==> config.mk <==
export PLATFORM = asap7
export DESIGN_NAME = uart_tx_frame
export DESIGN_NICKNAME = d
export VERILOG_FILES = /design/src/rtl/uart_tx_frame.sv
export SDC_FILE = /design/constraint.sdc
export NUM_CORES = 1
export LEC_CHECK = 0
export ABC_CLOCK_PERIOD_IN_PS = 220
export BUFFER_PORTS_ARGS = -buffer_cell BUFx2_ASAP7_75t_R
export CAP_MARGIN = 15
export CORE_UTILIZATION = 50
export CORNER = TC
export CTS_BUF_LIST = BUFx4_ASAP7_75t_R
export DETAILED_ROUTE_END_ITERATION = 12
export PLACE_DENSITY = 0.74
export RECOVER_POWER = 25
export SLEW_MARGIN = 40
export SYNTH_ARGS = -nofsm -noshare
export SYNTH_HDL_FRONTEND = slang
export SYNTH_SLANG_ARGS = --single-unit
==> constraint.sdc <==
# times in ps, capacitances in fF
create_clock -name clk -period 220 [get_ports clk]
set_input_delay 0 -clock clk [delete_from_list [all_inputs] [get_ports clk]]
set_output_delay 0 -clock clk [all_outputs]
set_load 0.5 [all_outputs]
==> src/rtl/uart_tx_frame.sv <==
// uart_tx_frame: serializes one byte per valid/ready handshake into a 10-bit UART frame
module uart_tx_frame #(
    parameter int CLKS_PER_BIT = 16
) (
    input  logic       clk,
    input  logic       rst,
    input  logic [7:0] tx_data,
    input  logic       tx_valid,
    output logic       tx_ready,
    output logic       tx_serial,
    output logic       tx_busy,
    output logic       char_sent
);
    localparam int TW = (CLKS_PER_BIT > 2) ? $clog2(CLKS_PER_BIT) : 1;

    typedef enum logic [1:0] {IDLE, START, DATA, STOP} state_t;

    state_t          state_q;
    logic [7:0]      shift_q;
    logic [TW-1:0]   tick_q;
    logic [TW-1:0]   tick_d;
    logic [3:0]      bit_q;
    logic            bit_end;

    // Bit boundary detection and wrapping per-bit cycle counter
    always_comb begin
        bit_end = tick_q == TW'(CLKS_PER_BIT - 1);
        tick_d  = bit_end ? '0 : tick_q + TW'(1);
    end

    // Frame FSM; every output is a register updated alongside the state
    always_ff @(posedge clk) begin
        if (!rst) begin
            state_q   <= IDLE;
            shift_q   <= '0;
            tick_q    <= '0;
            bit_q     <= '0;
            tx_serial <= 1'b1;
            tx_ready  <= 1'b1;
            tx_busy   <= 1'b0;
            char_sent <= 1'b0;
        end else begin
            char_sent <= 1'b0;
            case (state_q)
                IDLE: begin
                    if (tx_valid) begin
                        state_q   <= START;
                        shift_q   <= tx_data;
                        tick_q    <= '0;
                        bit_q     <= '0;
                        tx_serial <= 1'b0;
                        tx_ready  <= 1'b0;
                        tx_busy   <= 1'b1;
                    end
                end
                START, DATA: begin
                    tick_q <= tick_d;
                    if (bit_end) begin
                        bit_q <= bit_q + 4'd1;
                        if (bit_q == 4'd8) begin
                            state_q   <= STOP;
                            tx_serial <= 1'b1;
                        end else begin
                            state_q   <= DATA;
                            tx_serial <= shift_q[0];
                            shift_q   <= shift_q >> 1;
                        end
                    end
                end
                STOP: begin
                    tick_q <= tick_d;
                    if (bit_end) begin
                        state_q   <= IDLE;
                        bit_q     <= '0;
                        char_sent <= 1'b1;
                        tx_ready  <= 1'b1;
                        tx_busy   <= 1'b0;
                    end
                end
                default: state_q <= IDLE;
            endcase
        end
    end
endmodule

==> metrics, run 1 <==
Buffers on Ports=14; GR Util All Layers=0.0678; area growth from synthesis to final layout=30.1%; post-route DRC violation count=0; Iter 0 DRT Violations=24; number of top-level pins=15; Mapped Cells=141; f_max=~4.2 GHz; via-per-instance ratio=around 6.1; cells along the critical path=XNOR2x1, OR5x1, BUFx6f, AO21x1, OA211x2; dominant combinational cell family by area after synthesis=compound AO/OA/AOI/OAI gates; clock slew at reported path FFs=around 26 ps; synthesized-area fraction occupied by xor and xnor cells=0.0195; Post-Place Cell Area=roughly 21 sq um; top library cells by usage in the layout, fill and taps aside=23 x AO21x1, 22 x DFFHQNx1, 21 x INVx1, 21 x BUFx3, 20 x BUFx2; Worst path slowest cell=DFFHQNx1; Clock Tree Buf Depth=2; post-route cell area=about 22 sq um; vias post-DR=~1400; worst-case clock skew=~2.4 ps; CTS Buf Count=3; Crit path largest cell delay=roughly 62 ps; IR Drop Worst-Case VDD=just under 9000 uV; Std-Cell Rows=21; half-perimeter wire length after detailed placement=~250 microns; startpoint kind of the worst setup timing path=flop; clock tree sinks=22; Placed Instances=about 210; Core Area=approximately 33 sq um; fraction of final layout cells sized beyond drive strength 1=0.435; Horiz. Die Dim=a little under 8 microns; share of synthesized cell area in and, or, nand and nor gates=0.214; ANT nets after route=0; per-instance average area after synthesis=between 0.1 and 0.15 sq um; sequential share of the synthesized area=0.372; final-report setup violation count=11; least setup slack across all paths after layout=-15.5 ps; Arr. time, crit path=slightly below 300 ps; fill cell count=173; largest net degree at the start of global routing=15; shortest clock period the worst path allows after layout=~240 ps; Initial Utilization=0.521; class of the tightest hold or removal check=in -> reg; core utilization of the finished layout=0.678; wire length of the first global-routing pass=between 500 and 600 microns; first-pass detailed-route iteration total=2; net count reported at finish=between 150 and 200; GP Congestion=about 0.5; fraction of the mapped netlist area in compound gates=0.295; most common library cell in the layout ignoring fill and taps=AO21x1; Setup CP Type=reg -> reg; violations in the final reports=negative setup slack; run status=complete, but fails checks; Final Hold Vio Count=0; filler-free cell count of the finished design=between 200 and 250; number of warning messages in the yosys log=1; height of the die=7.87 microns; clock latency reported for the late side of the worst-skew pair=53 ps; WP data required=273 ps; clock tree from TritonCTS=built; flip-flop and latch count after synthesis=22; clock root buffer master=BUFx4; max cap viols=0; H-tree levels=1; PwrDens=about 11000 mW/mm^2; slew at the pin with the worst max-slew slack=between 60 and 70 ps; Distinct cells, synth=28; full die area=slightly above 60 sq um; Max Transition Viols Final=0; async set-or-reset flop fraction in the synthesized netlist=0; vias in the first global route=around 1300; worst relative slew slack=0.808; leakage component of the power=21.5 nW; post-synthesis adder-cell area fraction=0; detailed-route wire length per cell=~1.5 microns; number of diodes added for antenna fixing=0; top fanout value on the critical path=6; total wire length=330 microns; Synthesized Nets=about 150; GRT Residual Overflow=0; crit end category=flop; portion of the clock cycle consumed by the worst path in the final layout=1.07; area of the mapped netlist=about 17 sq um; prevailing post-synth register cell=DFFHQNx1; RSZ-0062 raised after global routing=yes
==> per-stage QoR <==
step	power (mW)	hold slack [ps]	TNS, ps	setup WS (ps)
2_1_floorplan	0.175	12.4	-172	-19.4
3_3_place_gp	0.188	32.6	-146	-16.3
3_5_place_dp	0.189	33.1	-203	-22.4
4_1_cts	0.255	1.80	-155	-18.4
5_1_grt	0.262	1.34	-192	-21.1
6_report	0.256	1.70	-125	-15.5
==> layer usage <==
layer | vias up | global-route usage | wire [microns]
M1 | 568 | - | -
M2 | 724 | 0.157 | 123
M3 | 83 | 0.145 | 172
M4 | 14 | 0.0125 | 28
M5 | 0 | 0.0130 | 6
M6 | 0 | 0 | 0
M7 | - | 0 | 0
==> report_power, final <==
part | internal, mW | switching (mW)
Sequential | 0.126 | 0.00287
Combinational | 0.0334 | 0.0274
Clock | 0.0268 | 0.0394
==> Yosys cell counts (4+ instances only) <==
| master | n | area share |
|---|---|---|
| DFFHQNx1 | 22 | 0.37 |
| OA211x2 | 10 | 0.068 |
| AO21x1 | 23 | 0.12 |
| INVx1 | 22 | 0.056 |
| OR3x1 | 10 | 0.051 |
| AND3x1 | 5 | 0.025 |
| OA21x2 | 4 | 0.024 |
| OAI21x1 | 4 | 0.027 |
| AND2x2 | 9 | 0.046 |
==> area by class of cell <==
type	instances	area [sq um]	share of cell area
timing repair buffer	46	4.02	0.179
tap	42	1.22	0.0546
multi-input combinational	90	9.40	0.419
inverter	22	0.977	0.0436
clock buffer	3	0.306	0.0137
sequential	22	6.42	0.286
clock inverter	1	0.0729	0.00325
==> flip-flops by register name, summed over array words and instances, names as in the netlist <==
signal,flops
char_sent,1
tx_ready,1
bit_q,4
tx_serial,1
tx_busy,1
state_q,2
tick_q,4
shift_q,8
==> what timing repair did <==
action / in CTS / in global routing
setup endpoints to repair: 14 / 15
resized for setup: 7 / 3
hold buffers: 6 / 0
setup buffers: 3 / 0
pin swaps: 8 / 10
hold endpoints to repair: 6 / 0
==> final timing paths <==
path	startpoint	endpoint	slack, ps	cells past startpoint
worst max-delay path	state_q[0]	shift_q[3]	-16	5
worst min-delay path	tx_valid	tick_q[0]	2	4
worst max register to register	state_q[0]	shift_q[3]	-16	5
worst min register to register	shift_q[7]	shift_q[7]	69	2
==> worst max-delay path, delay by kind of cell, from the launching register on <==
family                    cells  cell delay [ps]
and+or+nand+nor               1               58
DFF                           1               62
buffers and inverters         1               29
AOI/OAI and AO/OA             2               55
xor gates and xnor gates      1               31
==> cell families (layout without fill, tap and decap cells) <==
logic type | count (synthesis) | after routing
compound gates | 49 | 49
simple gates | 39 | 39
buf+inv | 29 | 72
flops | 22 | 22
xor+xnor | 2 | 2
(Power assumes the default switching activity.)
==> run 2, diff against run 1 <==
--- a/config.mk
+++ b/config.mk
@@ -8,9 +8,10 @@
 export ABC_CLOCK_PERIOD_IN_PS = 220
 export BUFFER_PORTS_ARGS = -buffer_cell BUFx2_ASAP7_75t_R
 export CAP_MARGIN = 15
+export CORE_ASPECT_RATIO = 1.25
 export CORE_UTILIZATION = 50
 export CORNER = TC
-export CTS_BUF_LIST = BUFx4_ASAP7_75t_R
+export CTS_BUF_LIST = BUFx16f_ASAP7_75t_R
 export DETAILED_ROUTE_END_ITERATION = 12
 export PLACE_DENSITY = 0.74
 export RECOVER_POWER = 25
==> metrics, run 2 (synthesized netlist as in run 1, its figures left out) <==
leakage component of the power=20.7 nW (was 21.5 nW); half-perimeter wire length after detailed placement=239 microns (was 245 microns); worst relative slew slack=0.839 (was 0.808); Setup CP Type=reg -> reg (unchanged); post-route cell area=22.0 sq um (was 22.4 sq um); top register by number of flip-flops=shift_q (unchanged); RSZ-0062 raised after global routing=yes (unchanged); Clock Tree Buf Depth=2 (unchanged); Buffers on Ports=14 (unchanged); highest metal layer with signal wires=M5 (unchanged); fraction of final layout cells sized beyond drive strength 1=0.397 (was 0.435); wire length of the first global-routing pass=540 microns (was 539 microns); biggest regs=shift_q: 8 flops, bit_q: 4 flops, tick_q: 4 flops (unchanged); top library cells by usage in the layout, fill and taps aside=23 x AO21x1, 22 x INVx1, 22 x DFFHQNx1, 17 x BUFx3, 16 x BUFx2 (was 23 x AO21x1, 22 x DFFHQNx1, 21 x INVx1, 21 x BUFx3, 20 x BUFx2); run status=complete, but fails checks (unchanged); shortest clock period the worst path allows after layout=234 ps (was 236 ps); ANT nets after route=0 (unchanged); clock tree sinks=22 (unchanged); vias post-DR=1344 (was 1389); CTS Buf Count=3 (unchanged); H-tree levels=1 (unchanged); violations in the final reports=negative setup slack (unchanged); via-per-instance ratio=6.05 (was 6.15); M3 wire length=178 microns (was 172 microns); Final Hold Vio Count=0 (unchanged); largest net degree at the start of global routing=16 (was 15); Horiz. Die Dim=7.25 microns (was 7.87 microns); Post-Place Cell Area=20.6 sq um (was 20.9 sq um); GP Congestion=0.484 (was 0.489); clock root buffer master=BUFx16f (was BUFx4); post-route DRC violation count=0 (unchanged); startpoint kind of the worst setup timing path=flop (unchanged); clock tree from TritonCTS=built (unchanged); IR Drop Worst-Case VDD=7740 uV (was 8880 uV); portion of the clock cycle consumed by the worst path in the final layout=1.06 (was 1.07); least setup slack across all paths after layout=-13.7 ps (was -15.5 ps); GR Util All Layers=0.0656 (was 0.0678); net count reported at finish=186 (was 196); slew at the pin with the worst max-slew slack=51.6 ps (was 61.4 ps); detailed-route wire length per cell=1.43 microns (was 1.46 microns); Core Area=33.6 sq um (was 33.1 sq um); class of the tightest hold or removal check=in -> reg (unchanged); Arr. time, crit path=265 ps (was 289 ps); M4 WL post-DR=22 microns (was 28 microns); number of diodes added for antenna fixing=0 (unchanged); Iter 0 DRT Violations=19 (was 24); f_max=4.28 GHz (was 4.25 GHz); Initial Utilization=0.513 (was 0.521); Std-Cell Rows=24 (was 21); clock slew at reported path FFs=11 ps (was 26 ps); max cap viols=0 (unchanged); full die area=62.1 sq um (was 61.9 sq um); crit end category=flop (unchanged); worst hold margin=2.43 ps (was 1.70 ps); PwrDens=14800 mW/mm^2 (was 11400 mW/mm^2); worst-case clock skew=1.69 ps (was 2.43 ps); Max Transition Viols Final=0 (unchanged); clock latency reported for the late side of the worst-skew pair=37 ps (was 53 ps); WP data required=251 ps (was 273 ps); height of the die=8.56 microns (was 7.87 microns); top fanout value on the critical path=11 (was 6); first-pass detailed-route iteration total=2 (unchanged); total wire length=318 microns (was 330 microns); fill cell count=207 (was 173); M2 WL=110 microns (was 123 microns); number of top-level pins=15 (unchanged); area growth from synthesis to final layout=27.8% (was 30.1%); GRT Residual Overflow=0 (unchanged); most common library cell in the layout ignoring fill and taps=AO21x1 (unchanged); vias in the first global route=1353 (was 1311); final-report setup violation count=11 (unchanged); max FFs per register=8 (unchanged)
==> run 2: changes by cell type in the layout (fill, tap and decap cells not counted), sizes merged <==
cell	delta
BUF	-10
==> run 2: routing by layer <==
layer	global-route usage	up-vias
M1	-	550
M3	0.151	54
M2	0.125	731
M7	0	-
M4	0.0207	9
M5	0.0150	0
M6	0	0
==> run 2: worst max-delay path, cell delays in order, from the launching register on <==
cell and delay, ps:
DFFHQNx1 58, BUFx3 34, NAND3x1 25, OAI21x1 17, BUFx6f 25, OA211x2 38, OR3x1 29
==> run 2: what timing repair did <==
item	in CTS	in global routing
gates resized for setup	1	2
hold buffers	2	0
pin swaps	8	1
endpoints found under the hold margin	2	0
setup buffers	3	0
gates cloned	0	0
setup endpoints to repair	12	13
==> run 2: final timing paths <==
path / startpoint / endpoint / slack, ps / cells past startpoint
hold reg to reg: tick_q[3] / tick_q[3] / 67 / 2
setup / recovery: state_q[1] / tx_serial / -14 / 6
hold / removal: tx_valid / tick_q[0] / 2 / 3
setup reg to reg: state_q[1] / tx_serial / -14 / 6
==> run 2: layout make-up <==
cell class / instances / area, sq um / area share
multi-input cells: 90 / 9.14 / 0.415
flip-flops and latches: 22 / 6.42 / 0.291
repair buffers: 36 / 3.09 / 0.140
well taps: 48 / 1.40 / 0.0635
clock buffers: 3 / 0.962 / 0.0437
inverters: 22 / 0.962 / 0.0437
clock inverters: 1 / 0.0583 / 0.00265
==> run 2: stage by stage <==
stage / total power [mW] / cells / utilization / TNS [ps] / setup WS [ps]
detailed placement: 0.187 / 214 / 0.613 / -170 / -17.6
floorplan: 0.175 / 141 / - / -172 / -19.4
finish: 0.327 / 222 / 0.656 / -70.8 / -13.7
global placement: 0.187 / 214 / 0.613 / -145 / -15.4
global route: 0.334 / 222 / 0.656 / -126 / -17.2
CTS: 0.328 / 222 / 0.654 / -59.8 / -12.0
==> run 2: where the power goes <==
group | switching (mW) | internal [mW] | leakage [nW]
clock | 0.0458 | 0.0957 | 1.59
combinational | 0.0256 | 0.0291 | 14.2
sequential | 0.00279 | 0.128 | 4.91
total | 0.0742 | 0.253 | 20.7
==> run 3, diff against run 2 <==
--- a/config.mk
+++ b/config.mk
@@ -13,7 +13,8 @@
 export CORNER = TC
 export CTS_BUF_LIST = BUFx16f_ASAP7_75t_R
 export DETAILED_ROUTE_END_ITERATION = 12
-export PLACE_DENSITY = 0.74
+export MAX_ROUTING_LAYER = M5
+export PLACE_DENSITY_LB_ADDON = 0.05
 export RECOVER_POWER = 25
 export SLEW_MARGIN = 40
 export SYNTH_ARGS = -nofsm -noshare
==> metrics, run 3 (synthesized netlist as in run 1, its figures left out) <==
sum of negative setup slack=-96.9 ps (was -70.8 ps); Worst Hold Path EP=tick_q[0] (unchanged); worst hold stages=3 (unchanged); top fanout value on the critical path=8 (was 11); net count reported at finish=190 (was 186); sum of internal, switching and leakage power=332 uW (was 327 uW); total buffers and inverters traversed by the critical path=1 (was 2); shortest clock period the worst path allows after layout=232 ps (was 234 ps); IR Drop Worst-Case VDD=7870 uV (was 7740 uV); class of the tightest hold or removal check=in -> reg (unchanged); Crit path max-delay family=simple AND/OR/NAND/NOR gates (was flip-flops); Worst path slowest cell=DFFHQNx1 (unchanged); cells along the critical path=XNOR2x1, OR5x1, BUFx6f, NAND2x2, OA211x2 (was BUFx3, NAND3x1, OAI21x1, BUFx6f, OA211x2, OR3x1); WP data required=245 ps (was 251 ps); area growth from synthesis to final layout=33.9% (was 27.8%); Iter 0 DRT Violations=16 (was 19); first-pass detailed-route iteration total=2 (unchanged); run status=complete, but fails checks (unchanged); wire length of the first global-routing pass=548 microns (was 540 microns); detailed-route wire length per cell=1.48 microns (was 1.43 microns); total wire length=334 microns (was 318 microns); Critical R2R Capture=shift_q[6] (was tx_serial); Horiz. Die Dim=7.25 microns (unchanged); leakage component of the power=22.6 nW (was 20.7 nW); startpoint kind of the worst setup timing path=flop (unchanged); top library cells by usage in the layout, fill and taps aside=23 x AO21x1, 22 x INVx1, 22 x DFFHQNx1, 17 x BUFx2, 13 x BUFx3 (was 23 x AO21x1, 22 x INVx1, 22 x DFFHQNx1, 17 x BUFx3, 16 x BUFx2); Std-Cell Rows=24 (unchanged); GRT Residual Overflow=0 (unchanged); Initial Utilization=0.513 (unchanged); ANT nets after route=0 (unchanged); most common library cell in the layout ignoring fill and taps=AO21x1 (unchanged); biggest regs=shift_q: 8 flops, bit_q: 4 flops, tick_q: 4 flops (unchanged); GP Congestion=0.553 (was 0.484); Setup CP Type=reg -> reg (unchanged); portion of the clock cycle consumed by the worst path in the final layout=1.05 (was 1.06); clock tree from TritonCTS=built (unchanged); clock slew at reported path FFs=11 ps (about the same); GR Util All Layers=0.0901 (was 0.0656); Arr. time, crit path=256 ps (was 265 ps); Buffers on Ports=14 (unchanged); top register by number of flip-flops=shift_q (unchanged); register-to-register setup slack=-12 ps (was -14 ps); via-per-instance ratio=5.93 (was 6.05); clock latency reported for the late side of the worst-skew pair=37 ps (about the same); PwrDens=14400 mW/mm^2 (was 14800 mW/mm^2); M3 GRT Util=0.148 (was 0.151); CTS Buf Count=3 (unchanged); clock root buffer master=BUFx16f (unchanged); fraction of final layout cells sized beyond drive strength 1=0.416 (was 0.397); max cap viols=0 (unchanged); hold path startpoint=tx_valid (unchanged); vias post-DR=1340 (was 1344); crit end category=flop (unchanged); number of cells on the worst reg-to-reg path=5 (was 6); f_max=4.32 GHz (was 4.28 GHz); height of the die=8.56 microns (unchanged); vias in the first global route=1240 (was 1353); least setup slack across all paths after layout=-11.7 ps (was -13.7 ps); RSZ-0062 raised after global routing=yes (unchanged); worst-case setup slack after placement=-15.5 ps (was -17.6 ps); number of diodes added for antenna fixing=0 (unchanged); violations in the final reports=negative setup slack (unchanged); worst-case clock skew=2.53 ps (was 1.69 ps); max FFs per register=8 (unchanged); core utilization of the finished layout=0.687 (was 0.656); Core Area=33.6 sq um (unchanged); Final Hold Vio Count=0 (unchanged); post-route DRC violation count=0 (unchanged); Clock Tree Buf Depth=2 (unchanged); largest net degree at the start of global routing=16 (unchanged); half-perimeter wire length after detailed placement=231 microns (was 239 microns); clock tree sinks=22 (unchanged); full die area=62.1 sq um (unchanged); M4 usage=0.0159 (was 0.0207); final-report setup violation count=11 (unchanged); slew at the pin with the worst max-slew slack=55.1 ps (was 51.6 ps); Crit path largest cell delay=61 ps (was 58 ps); layer with the highest usage after global routing=M3 (unchanged); H-tree levels=1 (unchanged); worst reg2reg path startpoint=state_q[0] (was state_q[1]); M2 capacity usage during global routing=0.147 (was 0.125); number of top-level pins=15 (unchanged); Max Transition Viols Final=0 (unchanged); worst relative slew slack=0.828 (was 0.839)
## run 3: metal layers
metal	vias to the layer above	wire [microns]	share of wire
M3	57	185	0.55
M4	10	19	0.057
M7	-	0	0
M6	0	0	0
M2	718	121	0.36
M5	0	8	0.024
M1	555	-	-
## run 3: layout make-up
class                   count  area (sq um)
clock buffers               3         0.962
flip-flops and latches     22          6.42
well taps                  48          1.40
repair buffers             40          3.83
multi-input cells          90          9.45
clock inverters             1        0.0583
inverters                  22         0.962
fillers                   191          10.5
## run 3: power by group
group,switching (mW),internal (mW)
Sequential,0.00296,0.128
Combinational,0.0273,0.0326
Clock,0.0458,0.0957
Total,0.0761,0.256
## run 3: worst max-delay path by stage
stage | start | endpoint | slack, ps | cells past startpoint
after global placement | state_q[1] | shift_q[5] | -15 | 5
after floorplan | state_q[0] | shift_q[0] | -19 | 6
after global routing | state_q[0] | shift_q[0] | -18 | 5
final | state_q[0] | shift_q[6] | -12 | 5
after CTS | state_q[0] | shift_q[0] | -13 | 5
after detailed placement | state_q[0] | shift_q[6] | -15 | 5
## run 3: per-stage QoR
step,area [sq um],cells,hold WS (ps)
after detailed placement,20.5,213,35.4
after floorplan,17.3,141,12.4
after global routing,23.1,226,5.42
after global placement,20.5,213,34.8
after CTS,22.7,224,5.16
final,23.1,226,4.91
## run 3: what timing repair did
item	4_1_cts	5_1_grt
hold buffers	2	0
endpoints found under the setup margin	12	13
gates resized for setup	6	4
pin swaps	6	4
endpoints found under the hold margin	2	0
setup buffers	4	2
cloned	1	0
## run 3: worst register-to-register path, stage by stage (launching register included)
cell,delay [ps]
DFFHQNx1,61
XNOR2x1,31
OR5x1,51
BUFx6f,26
NAND2x2,19
OA211x2,32
